## src/rtl/gf16_pkg.sv

```systemverilog
// Shared constants and types for the GF(2^16) reduction stage.
// Holds the default irreducible polynomial, datapath widths and the FSM state type.
package gf16_pkg;

   localparam int GF_W   = 16;
   localparam int PROD_W = 32;

   // x^16 + x^12 + x^3 + x + 1
   localparam logic [GF_W:0] GF_POLY_DEFAULT = 17'h1100B;

   typedef enum logic [1:0] {
      IDLE = 2'd0,
      BUSY = 2'd1,
      DONE = 2'd2
   } state_t;

endpackage : gf16_pkg

```

## src/rtl/gf16_red_step.sv

```systemverilog
// One combinational reduction step: clears bit idx of r by XORing the polynomial
// aligned so that its leading term lands on idx.
module gf16_red_step
   import gf16_pkg::*;
#(
   parameter logic [GF_W:0] POLY = GF_POLY_DEFAULT
) (
   input  logic [PROD_W-1:0] r,
   input  logic [4:0]        idx,
   output logic [PROD_W-1:0] r_next
);

   logic [PROD_W-1:0] poly_aligned;

   // {POLY, 15'b0} puts the x^16 term at bit 31; shifting right moves it down to idx.
   assign poly_aligned = {POLY, 15'b0} >> (5'd31 - idx);
   assign r_next       = r[idx] ? (r ^ poly_aligned) : r;

endmodule : gf16_red_step

```

## src/rtl/gf16_reduce.sv

```systemverilog
// Sequential GF(2^16) reduction of a 32-bit carry-less product, valid/ready on both sides.
// Define GF_RED_2BIT_EN to retire two bits per BUSY cycle (8 cycles instead of 16).
module gf16_reduce
   import gf16_pkg::*;
#(
   parameter logic [GF_W:0] POLY = GF_POLY_DEFAULT
) (
   input  logic              clk,
   input  logic              rst,
   input  logic              in_valid,
   output logic              in_ready,
   input  logic [PROD_W-1:0] in_prod,
   output logic              out_valid,
   input  logic              out_ready,
   output logic [GF_W-1:0]   out_rem,
   output logic              busy
);

   state_t            state;
   state_t            next_state;
   logic [PROD_W-1:0] r;
   logic [4:0]        idx;
   logic [PROD_W-1:0] r_s0;
   logic [PROD_W-1:0] r_step;
   logic              last_step;

   gf16_red_step #(.POLY(POLY)) u_step0 (
      .r      (r),
      .idx    (idx),
      .r_next (r_s0)
   );

`ifdef GF_RED_2BIT_EN
   localparam logic [4:0] IDX_DEC = 5'd2;
   logic [4:0] idx_lo;

   assign idx_lo = idx - 5'd1;

   // Second step sees the register value already updated by the first.
   gf16_red_step #(.POLY(POLY)) u_step1 (
      .r      (r_s0),
      .idx    (idx_lo),
      .r_next (r_step)
   );

   assign last_step = (idx == 5'd17);
`else
   localparam logic [4:0] IDX_DEC = 5'd1;

   assign r_step    = r_s0;
   assign last_step = (idx == 5'd16);
`endif

   // NOTE: sequential state uses non-blocking assignments so every register
   // samples pre-edge values, regardless of process ordering.
   always_ff @(posedge clk) begin
      if (rst) begin
         state <= IDLE;
      end else begin
         state <= next_state;
      end
   end

   // NOTE: next_state gets a default before the case so no path leaves it
   // unassigned, which would otherwise infer a latch.
   always_comb begin
      next_state = state;
      case (state)
         IDLE:    if (in_valid)  next_state = BUSY;
         BUSY:    if (last_step) next_state = DONE;
         DONE:    if (out_ready) next_state = IDLE;
         default:                next_state = IDLE;
      endcase
   end

   // Handshake outputs decode registered state only.
   always_comb begin
      in_ready  = 1'b0;
      out_valid = 1'b0;
      busy      = 1'b0;
      case (state)
         IDLE:    in_ready  = 1'b1;
         BUSY:    busy      = 1'b1;
         DONE:    out_valid = 1'b1;
         default: in_ready  = 1'b0;
      endcase
   end

   always_ff @(posedge clk) begin
      if (rst) begin
         r       <= '0;
         idx     <= 5'd31;
         out_rem <= '0;
      end else begin
         case (state)
            IDLE: begin
               if (in_valid) begin
                  r   <= in_prod;
                  idx <= 5'd31;
               end
            end
            BUSY: begin
               r   <= r_step;
               idx <= idx - IDX_DEC;
               if (last_step) out_rem <= r_step[GF_W-1:0];
            end
            default: ;
         endcase
      end
   end

endmodule : gf16_reduce
```

## config.mk

```make
export PLATFORM = asap7
export DESIGN_NAME = gf16_reduce
export DESIGN_NICKNAME = d
export VERILOG_FILES = /design/src/rtl/gf16_pkg.sv /design/src/rtl/gf16_red_step.sv /design/src/rtl/gf16_reduce.sv
export SDC_FILE = /design/constraint.sdc
export NUM_CORES = 1
export LEC_CHECK = 0
export BUFFER_PORTS_ARGS = -buffer_cell BUFx2_ASAP7_75t_R
export CAP_MARGIN = 40
export CORE_MARGIN = 1
export CORE_UTILIZATION = 32
export CORNER = TC
export CTS_CLUSTER_DIAMETER = 20
export DETAILED_ROUTE_END_ITERATION = 7
export REMOVE_ABC_BUFFERS = 1
export SYNTH_ARGS = -nofsm -noshare
export SYNTH_HDL_FRONTEND = slang
export SYNTH_HIERARCHICAL = 1
export SYNTH_MINIMUM_KEEP_SIZE = 0
export SYNTH_SLANG_ARGS = --single-unit
```

## constraint.sdc

```tcl
# times in ps, capacitances in fF
create_clock -name clk -period 520 [get_ports clk]
set_clock_uncertainty 15 [all_clocks]
set_input_delay 26 -clock clk [delete_from_list [all_inputs] [get_ports clk]]
set_output_delay 26 -clock clk [all_outputs]
set_load 0.5 [all_outputs]
```

== After elaboration in Yosys (flattened, before gate mapping) ==
Cells that the tools add are included.
W data, S select, Z words.
Word-level totals
  register bits: 55
  input port bits: 36
  output and inout bits: 19
  logic and storage cells: 37
Cells by class
  add/sub/neg operators: 2
  $lt $le $gt $ge: 1
  equal/unequal tests: 7
  shifts and indexed selects: 1
  mux-type cells: 14
  bitwise operators: 1
  reduce and logical (&&, ||, !) cells: 6
Operators by type and width (number)
  $mux W32: 2
  $pmux W32 S2: 1
  $shr A32 B5 Y32 const A: 1
  $xor A32 B32 Y32: 1
  $pmux W5 S2: 1
  $lt A5 B6 Y1 const B: 1
  $mux W2: 3
  $ne A2 B2 Y1 const B: 3
  $pmux W2 S3: 1
  $reduce_and A3 Y1: 2
  $bmux W1 S5: 1
  $eq A5 B5 Y1 const B: 1
  $mux W5: 1
  $sub A5 B1 Y5 const B: 1
  $sub A5 B5 Y5 const A: 1
  $mux W1: 4
  $reduce_and A2 Y1: 2
  $eq A2 B1 Y1 const B: 1
  $eq A2 B2 Y1 const B: 1
  $logic_not A2 Y1: 1
  $ne A2 B1 Y1 const B: 1
  $reduce_bool A2 Y1: 1

== Logic depth before layout (Yosys ltp) ==
Gate-level depths: netlist of run 1.
  word-level depth: 5
  gate-level depth with buffers: 12
  depth with buffers taken out: 9

== Hierarchy ==
Netlist of run 1, hierarchy kept.
By module, submodules not included
  gf16_reduce: instances 1, cells each 329, area each 39.701 sq um, sequential area each 16.038 sq um
  gf16_red_step: instances 1, cells each 205, area each 21.972 sq um, sequential area each 0.000 sq um

== Worst setup path before layout of run 1 ==
Ideal clock, no wire load.
  kind: register to register
  from: reg idx[0]
  to: reg r[27]
  library setup time: 6.8 ps
  arrival: 384.5 ps
  slack: 113.7 ps
  stages on the path, launching flop included: 13
  buffers on the path: 3
  cells stage by stage: DFFHQNx1 > INVx1 > INVx2 > BUFx6f > OA211x2 > OA33x2 > AND3x1 > BUFx6f > BUFx6f > OR4x1 > XNOR2x1 > OA21x2 > OA211x2
Between the ends
  cells in the longest elaborated chain, start to end: 5
  elaborated cells between the ends (all ways): 9
  those cells by class: add/sub: 1; eq/ne: 1; shift: 1; mux: 4; bitwise: 1; reduce/logical: 1
RTL lines
  start, declared: line gf16_reduce.sv:22  | logic [4:0] idx;
  start signal, assigned: line gf16_reduce.sv:104  | idx <= idx - IDX_DEC;
  $sub A5 B5 Y5: line gf16_red_step.sv:16  | assign poly_aligned = {POLY, 15'b0} >> (5'd31 - idx);
  $shr A32 B5 Y32: line gf16_red_step.sv:16
  $xor A32 B32 Y32: line gf16_red_step.sv:17  | assign r_next = r[idx] ? (r ^ poly_aligned) : r;
  $mux W32: line gf16_red_step.sv:17
  via r_s0[27]: line gf16_reduce.sv:23  | logic [PROD_W-1:0] r_s0;
  $pmux W32 S2: line gf16_reduce.sv:95  | case (state)
  end signal, assigned: line gf16_reduce.sv:98  | r <= in_prod;
  end signal, assigned: line gf16_reduce.sv:103  | r <= r_step;
  end, declared: line gf16_reduce.sv:21  | logic [PROD_W-1:0] r;
The timed path passes the listed nets, and every way through them passes these cells. The select of a mux whose other input is x is not followed.
A chain may end at the register's enable or synchronous reset.

== Worst setup path in the final report of run 1 ==
  from: reg idx[0]
  to: reg r[11]
Between the ends
  cells in the longest elaborated chain, start to end: 5
  elaborated cells between the ends (all ways): 7
  those cells by class: add/sub: 1; shift: 1; mux: 4; bitwise: 1
RTL lines (line)
  $sub A5 B5 Y5: gf16_red_step.sv:16
  $shr A32 B5 Y32: gf16_red_step.sv:16
  $xor A32 B32 Y32: gf16_red_step.sv:17
  $mux W32 *: gf16_red_step.sv:17
  via r_s0[11]: gf16_reduce.sv:23
  $pmux W32 S2 *: gf16_reduce.sv:95
The timed path passes the listed nets; every way through them passes the cells marked *. The select of a mux whose other input is x is not followed.

==> results of run 1 <==
-- repair_timing --
action                                 4_1_cts  5_1_grt
setup endpoints to repair                    0        0
endpoints found under the hold margin        4        0
hold buffers                                 5        0
-- final cells by class --
type                       count  area share (%)
sequential                    55            24.0
multi-input combinational    352            56.2
timing repair buffer          74            8.85
inverter                      78            5.20
tap                          102            4.46
clock buffer                   8            1.29
-- power breakdown --
group          leakage, nW  total [W]  switching [W]  internal [W]
clock                 1.04  0.0000689      0.0000395     0.0000294
sequential            12.3   0.000140     0.00000623      0.000134
combinational         48.3  0.0000835      0.0000393     0.0000442
-- flip-flops by register name (all words and copies together) (netlist names) --
| name | flops |
|---|---|
| out_rem | 16 |
| r | 32 |
| state | 2 |
| idx | 5 |
-- metrics by stage --
stage | setup WS, ps | instance area (um2)
after detailed placement | 62.8 | 65.5
after global placement | 67.9 | 65.2
final | 53.4 | 66.7
after global routing | 42.6 | 66.7
after floorplan | -60.0 | 57.0
after CTS | 59.1 | 66.7
-- Yosys cell counts --
master | instances | area (um2)
AND2x2 | 13 | 1.14
AND3x1 | 7 | 0.612
AND4x1 | 4 | 0.408
AO21x1 | 29 | 2.54
AO221x1 | 1 | 0.146
AO32x1 | 3 | 0.350
AOI211x1 | 1 | 0.175
AOI21x1 | 4 | 0.467
AOI221x1 | 1 | 0.204
AOI22x1 | 5 | 0.729
BUFx12f | 2 | 0.525
BUFx2 | 33 | 2.41
BUFx3 | 3 | 0.262
BUFx4f | 4 | 0.467
BUFx6f | 7 | 1.02
DFFHQNx1 | 55 | 16.0
INVx1 | 74 | 3.24
INVx2 | 4 | 0.233
NAND2x1 | 56 | 4.90
NAND2x2 | 1 | 0.146
NAND3x1 | 1 | 0.160
NOR2x1 | 4 | 0.350
OA211x2 | 61 | 7.12
OA21x2 | 46 | 4.69
OA22x2 | 1 | 0.146
OA33x2 | 3 | 0.437
OAI21x1 | 2 | 0.233
OAI22x1 | 3 | 0.437
OR2x2 | 4 | 0.350
OR3x1 | 56 | 4.90
OR4x1 | 11 | 1.12
OR5x1 | 5 | 0.583
XNOR2x1 | 23 | 4.02
XNOR2x2 | 5 | 0.802
XOR2x2 | 2 | 0.321
-- cell families (layout without fill, tap and decap cells) --
| logic type | Yosys count | after routing | share of synthesized area [%] |
|---|---|---|---|
| buffers and inverters | 127 | 160 | 13.2 |
| flip-flops | 55 | 55 | 26.0 |
| XOR/XNOR | 30 | 30 | 8.35 |
| AO/OA/AOI/OAI | 160 | 160 | 28.7 |
| AND/OR/NAND/NOR | 162 | 162 | 23.8 |
-- worst max-delay path, cell delays in order, from the launching register on --
cell and delay, ps:
DFFHQNx1 71, INVx1 21, BUFx3 41, OA211x2 56, OA33x2 40, AND3x1 38, BUFx6f 35, OR5x1 53
XNOR2x1 25, OA21x2 24, OA211x2 31
-- worst paths after layout --
kind,from,to,slack (ps),depth (start not counted)
max,idx[0]$_SDFFE_PP1P_,r[11]$_SDFFE_PP0P_,53,10
max reg2reg,idx[0]$_SDFFE_PP1P_,r[11]$_SDFFE_PP0P_,53,10
min reg2reg,idx[4]$_SDFFE_PP1P_,idx[4]$_SDFFE_PP1P_,46,1
min,in_valid,idx[2]$_SDFFE_PP1P_,2,3
-- routing by layer --
layer	global-route usage [%]	vias up
M7	0	-
M6	0	0
M5	1.58	0
M4	1.60	31
M3	12.6	239
M2	15.1	2565
M1	-	1863
==> flow_summary.toml, run 1 <==
[clock_tree]
cts.clk_slew.worst_paths_ps = 30
cts_tree = "built"
h-tree-depth = 2
ctsRootBufferMaster = "BUFx4"
clock_latency_ps = 61
cts_max_path_buffers = 2
cts_made_buffers = 5
cts_sinks = 55
cts_setup_buffers = 0
cts_resized = 0

[route]
via_count = 4698
post_drt_via_cell_ratio = 7.02
first_pass_iters = 4
top_layer = "M5"
detail_route.wirelength_mm = 1.32
wl_per_cell_um = 1.97
m4_length_um = 102
drt-m2-wl_um = 554
drc = 0
ant_nets = 0
wl_m3_um = 624
detailedRoute.firstIterationViolations = 124

[setup_path]
critical_path_arrival_ps = 510
crit_fanout = 27
worstSetupStartpointType = "flip-flop"
cp-end-kind = "flip-flop"
crit_required_ps = 564
crit_type = "flip-flop to flip-flop"

[global_route]
grt_use_total_pct = 6.37
first_global_vias = 4386
grt_max_degree = 37
grt_pass1_wl_mm = 2.09
grt_overflow = 0

[sta]
holdWs_ps = 1.88
finalSetupViolations = 0
relSlewSlack_pct = 37.8
hold_viol_final = 0
max_freq_ghz = 2.14
rsz0062_at_grt = "false"
fin_crit_sh_pct = 89.7
setup_tns_ps = 0
min_period_ps = 467
slew_violations = 0
worstMarginPinSlew_ps = 199

[floorplanning]
die-width_um = 15.9
coreArea_um2 = 190
die_h_um = 15.9
rows = 51
dieArea_um2 = 252
io_pins = 55
initial_core_util_pct = 32.4

[synth]
syn_inst = 534
ys_ff_latch = 55
syn_area_um2 = 61.7
ys_seq_area_share_pct = 26.0
syn_area_per_cell_um2 = 0.115
ys_types = 35
ys_warn_count = 33

[layout]
nets = 602
fin_cells = 669
regArea_um2 = 16.0
fin_util_pct = 35.1
fillers = 978
layout_common_cells = "INVx1 (74), OA211x2 (61), BUFx2 (61)"
multi_input_area_um2 = 37.5
final_common_cell = "INVx1"
n_antenna_cell = 0
drive_gt1_share_pct = 39.3
syn2layout_area_growth_pct = 8.23

[pwr]
irDropWorstVdd_uv = 1290
powerDensity_nw_per_um2 = 4380
leakage_nw = 61.7
finalPower_w = 0.000292

[placement]
dp_hpwl_um = 939
dp.cells = 656
port_buffers = 54
gp_congestion = 0.544

[flow_run]
cap_violations = 0

[worst_hold_path]
hold_class = "input pin to flip-flop"

[status]
outcome = "finished clean"
No activity file was read; power rests on OpenSTA's default activity.
==> run 2: changes to the inputs <==
Settings changed: PLACE_DENSITY_LB_ADDON set to 0.08.
==> run 2 against run 1 <==
  * Critical path depth is 1 higher
  * Critical path type unchanged
  * Power shrank 0.30%
  * Final area hardly changed
  * Sequential power hardly changed
  * Global-route usage up 0.85 points
  * Final cell count is 0.15% higher
  * Maximum frequency down 2.3%
  * Register-to-register slack worse by 11 ps
  * Die area unchanged
  * First-iteration DRC count up 4.0%
  * Wire length up 12%
==> flow_summary.toml, run 2 (same netlist as run 1, synthesis figures left out) <==
[status]
outcome = "finished clean"

[global_route]
grt_max_degree = 43
grt_overflow = 0
gr-usage-m4_pct = 1.81
first_global_vias = 4487
m2_usage_pct = 17.4
grt_pass1_wl_mm = 2.30
grt_util_m3_pct = 14.3
grt_use_total_pct = 7.22
grt.busiest_layer = "M2"

[route]
drc = 0
detailedRoute.firstIterationViolations = 129
via_count = 4634
ant_nets = 0
post_drt_via_cell_ratio = 6.92
detail_route.wirelength_mm = 1.48
wl_per_cell_um = 2.21
first_pass_iters = 4

[setup_path]
crit_type = "flip-flop to flip-flop"
crit_fanout = 28
slowest_stage = "DFFHQNx1"
crit_required_ps = 563
critical_path_arrival_ps = 521
critPathMaxStageDelay_ps = 70
reg2reg_from = "idx[0]$_SDFFE_PP1P_"
r2r-end = "r[11]$_SDFFE_PP0P_"
reg2reg_depth = 11
cp-end-kind = "flip-flop"
worstSetupStartpointType = "flip-flop"
crit_chain = "INVx1 > BUFx6f > INVx2 > OA211x2 > OA33x2 > AND3x1 > BUFx6f > OR5x1 > XNOR2x1 > OA21x2 > OA211x2"
r2r_setup_slack_ps = 42

[worst_hold_path]
hold_class = "input pin to flip-flop"
hold_path_end = "r[31]$_SDFFE_PP0P_"
hold_depth = 5
min_from = "in_prod[31]"

[pwr]
leakage_nw = 61.6
finalPower_w = 0.000291
irDropWorstVdd_uv = 1300
powerDensity_nw_per_um2 = 4370

[layout]
layout_common_cells = "INVx1 (74), BUFx2 (62), OA211x2 (61)"
final_common_cell = "INVx1"
regArea_um2 = 16.0
fin_util_pct = 35.0
regMostFlops = "r"
multi_input_area_um2 = 37.5
largest_reg_flops = 32
finish.instance_area_um2 = 66.7
syn2layout_area_growth_pct = 8.16
drive_gt1_share_pct = 39.4
fillers = 984
nets = 603
n_antenna_cell = 0
reg_top3 = "r x32, out_rem x16, idx x5"

[clock_tree]
cts_tree = "built"
cts_setup_buffers = 0
clock_latency_ps = 62
h-tree-depth = 2
cts_sinks = 55
cts_max_path_buffers = 2
cts.clk_slew.worst_paths_ps = 32
cts_made_buffers = 5
ctsRootBufferMaster = "BUFx4"

[sta]
slew_violations = 0
relSlewSlack_pct = 36.2
fin_crit_sh_pct = 91.8
worstMarginPinSlew_ps = 204
finalSetupViolations = 0
min_period_ps = 478
hold_viol_final = 0
rsz0062_at_grt = "false"
max_freq_ghz = 2.09
setup_tns_ps = 0

[floorplanning]
die_h_um = 15.9
initial_core_util_pct = 32.4
coreArea_um2 = 190
rows = 51
dieArea_um2 = 252
die-width_um = 15.9
io_pins = 55

[placement]
port_buffers = 54
dp_hpwl_um = 988
gp_congestion = 0.530
place_area_um2 = 65.4

[flow_run]
cap_violations = 0
[run 2: through the flow]
step	cells	setup WS, ps	hold WS, ps
global placement	655	59.0	35.8
floorplan	485	-60.0	5.71
finish	670	42.4	6.09
detailed placement	655	53.2	35.6
global route	670	32.2	3.25
CTS	670	48.7	4.32
[run 2: how the worst max path moves through the flow]
stage                                    end  slack (ps)           startpoint
after global routing      r[11]$_SDFFE_PP0P_          32  idx[0]$_SDFFE_PP1P_
after global placement    r[11]$_SDFFE_PP0P_          59  idx[0]$_SDFFE_PP1P_
after detailed placement  r[11]$_SDFFE_PP0P_          53  idx[0]$_SDFFE_PP1P_
after floorplan           r[11]$_SDFFE_PP0P_         -60  idx[1]$_SDFFE_PP1P_
final                     r[11]$_SDFFE_PP0P_          42  idx[0]$_SDFFE_PP1P_
after CTS                 r[11]$_SDFFE_PP0P_          49  idx[0]$_SDFFE_PP1P_
[run 2: area by class of cell]
cell class | count | share of cell area (%)
inverter | 78 | 5.20
tap | 102 | 4.46
sequential | 55 | 24.0
clock buffer | 8 | 1.22
multi-input combinational | 352 | 56.2
timing repair buffer | 75 | 8.85
[run 2: report_power, final]
group / internal (W) / switching, W / total [W]
clock: 0.0000265 / 0.0000417 / 0.0000682
combinational: 0.0000439 / 0.0000404 / 0.0000844
sequential: 0.000134 / 0.00000525 / 0.000139
total: 0.000204 / 0.0000873 / 0.000291
[run 2: worst max-delay path: cells and delay by family, from the launching register on]
family          cells  cell delay, ps
flops               1              70
compound gates      4             142
xor+xnor            1              26
simple gates        2              94
buf+inv             4             116
[run 2: metal layers]
metal	up-vias	wire, um	share of wire [%]
M6	0	0	0
M3	192	702	47
M7	-	0	0
M5	0	35	2.4
M2	2537	660	45
M4	37	82	5.5
M1	1868	-	-
[run 2: timing repair]
item	4_1_cts	5_1_grt
resized for setup	0	0
hold endpoints to repair	5	0
hold buffers	7	0
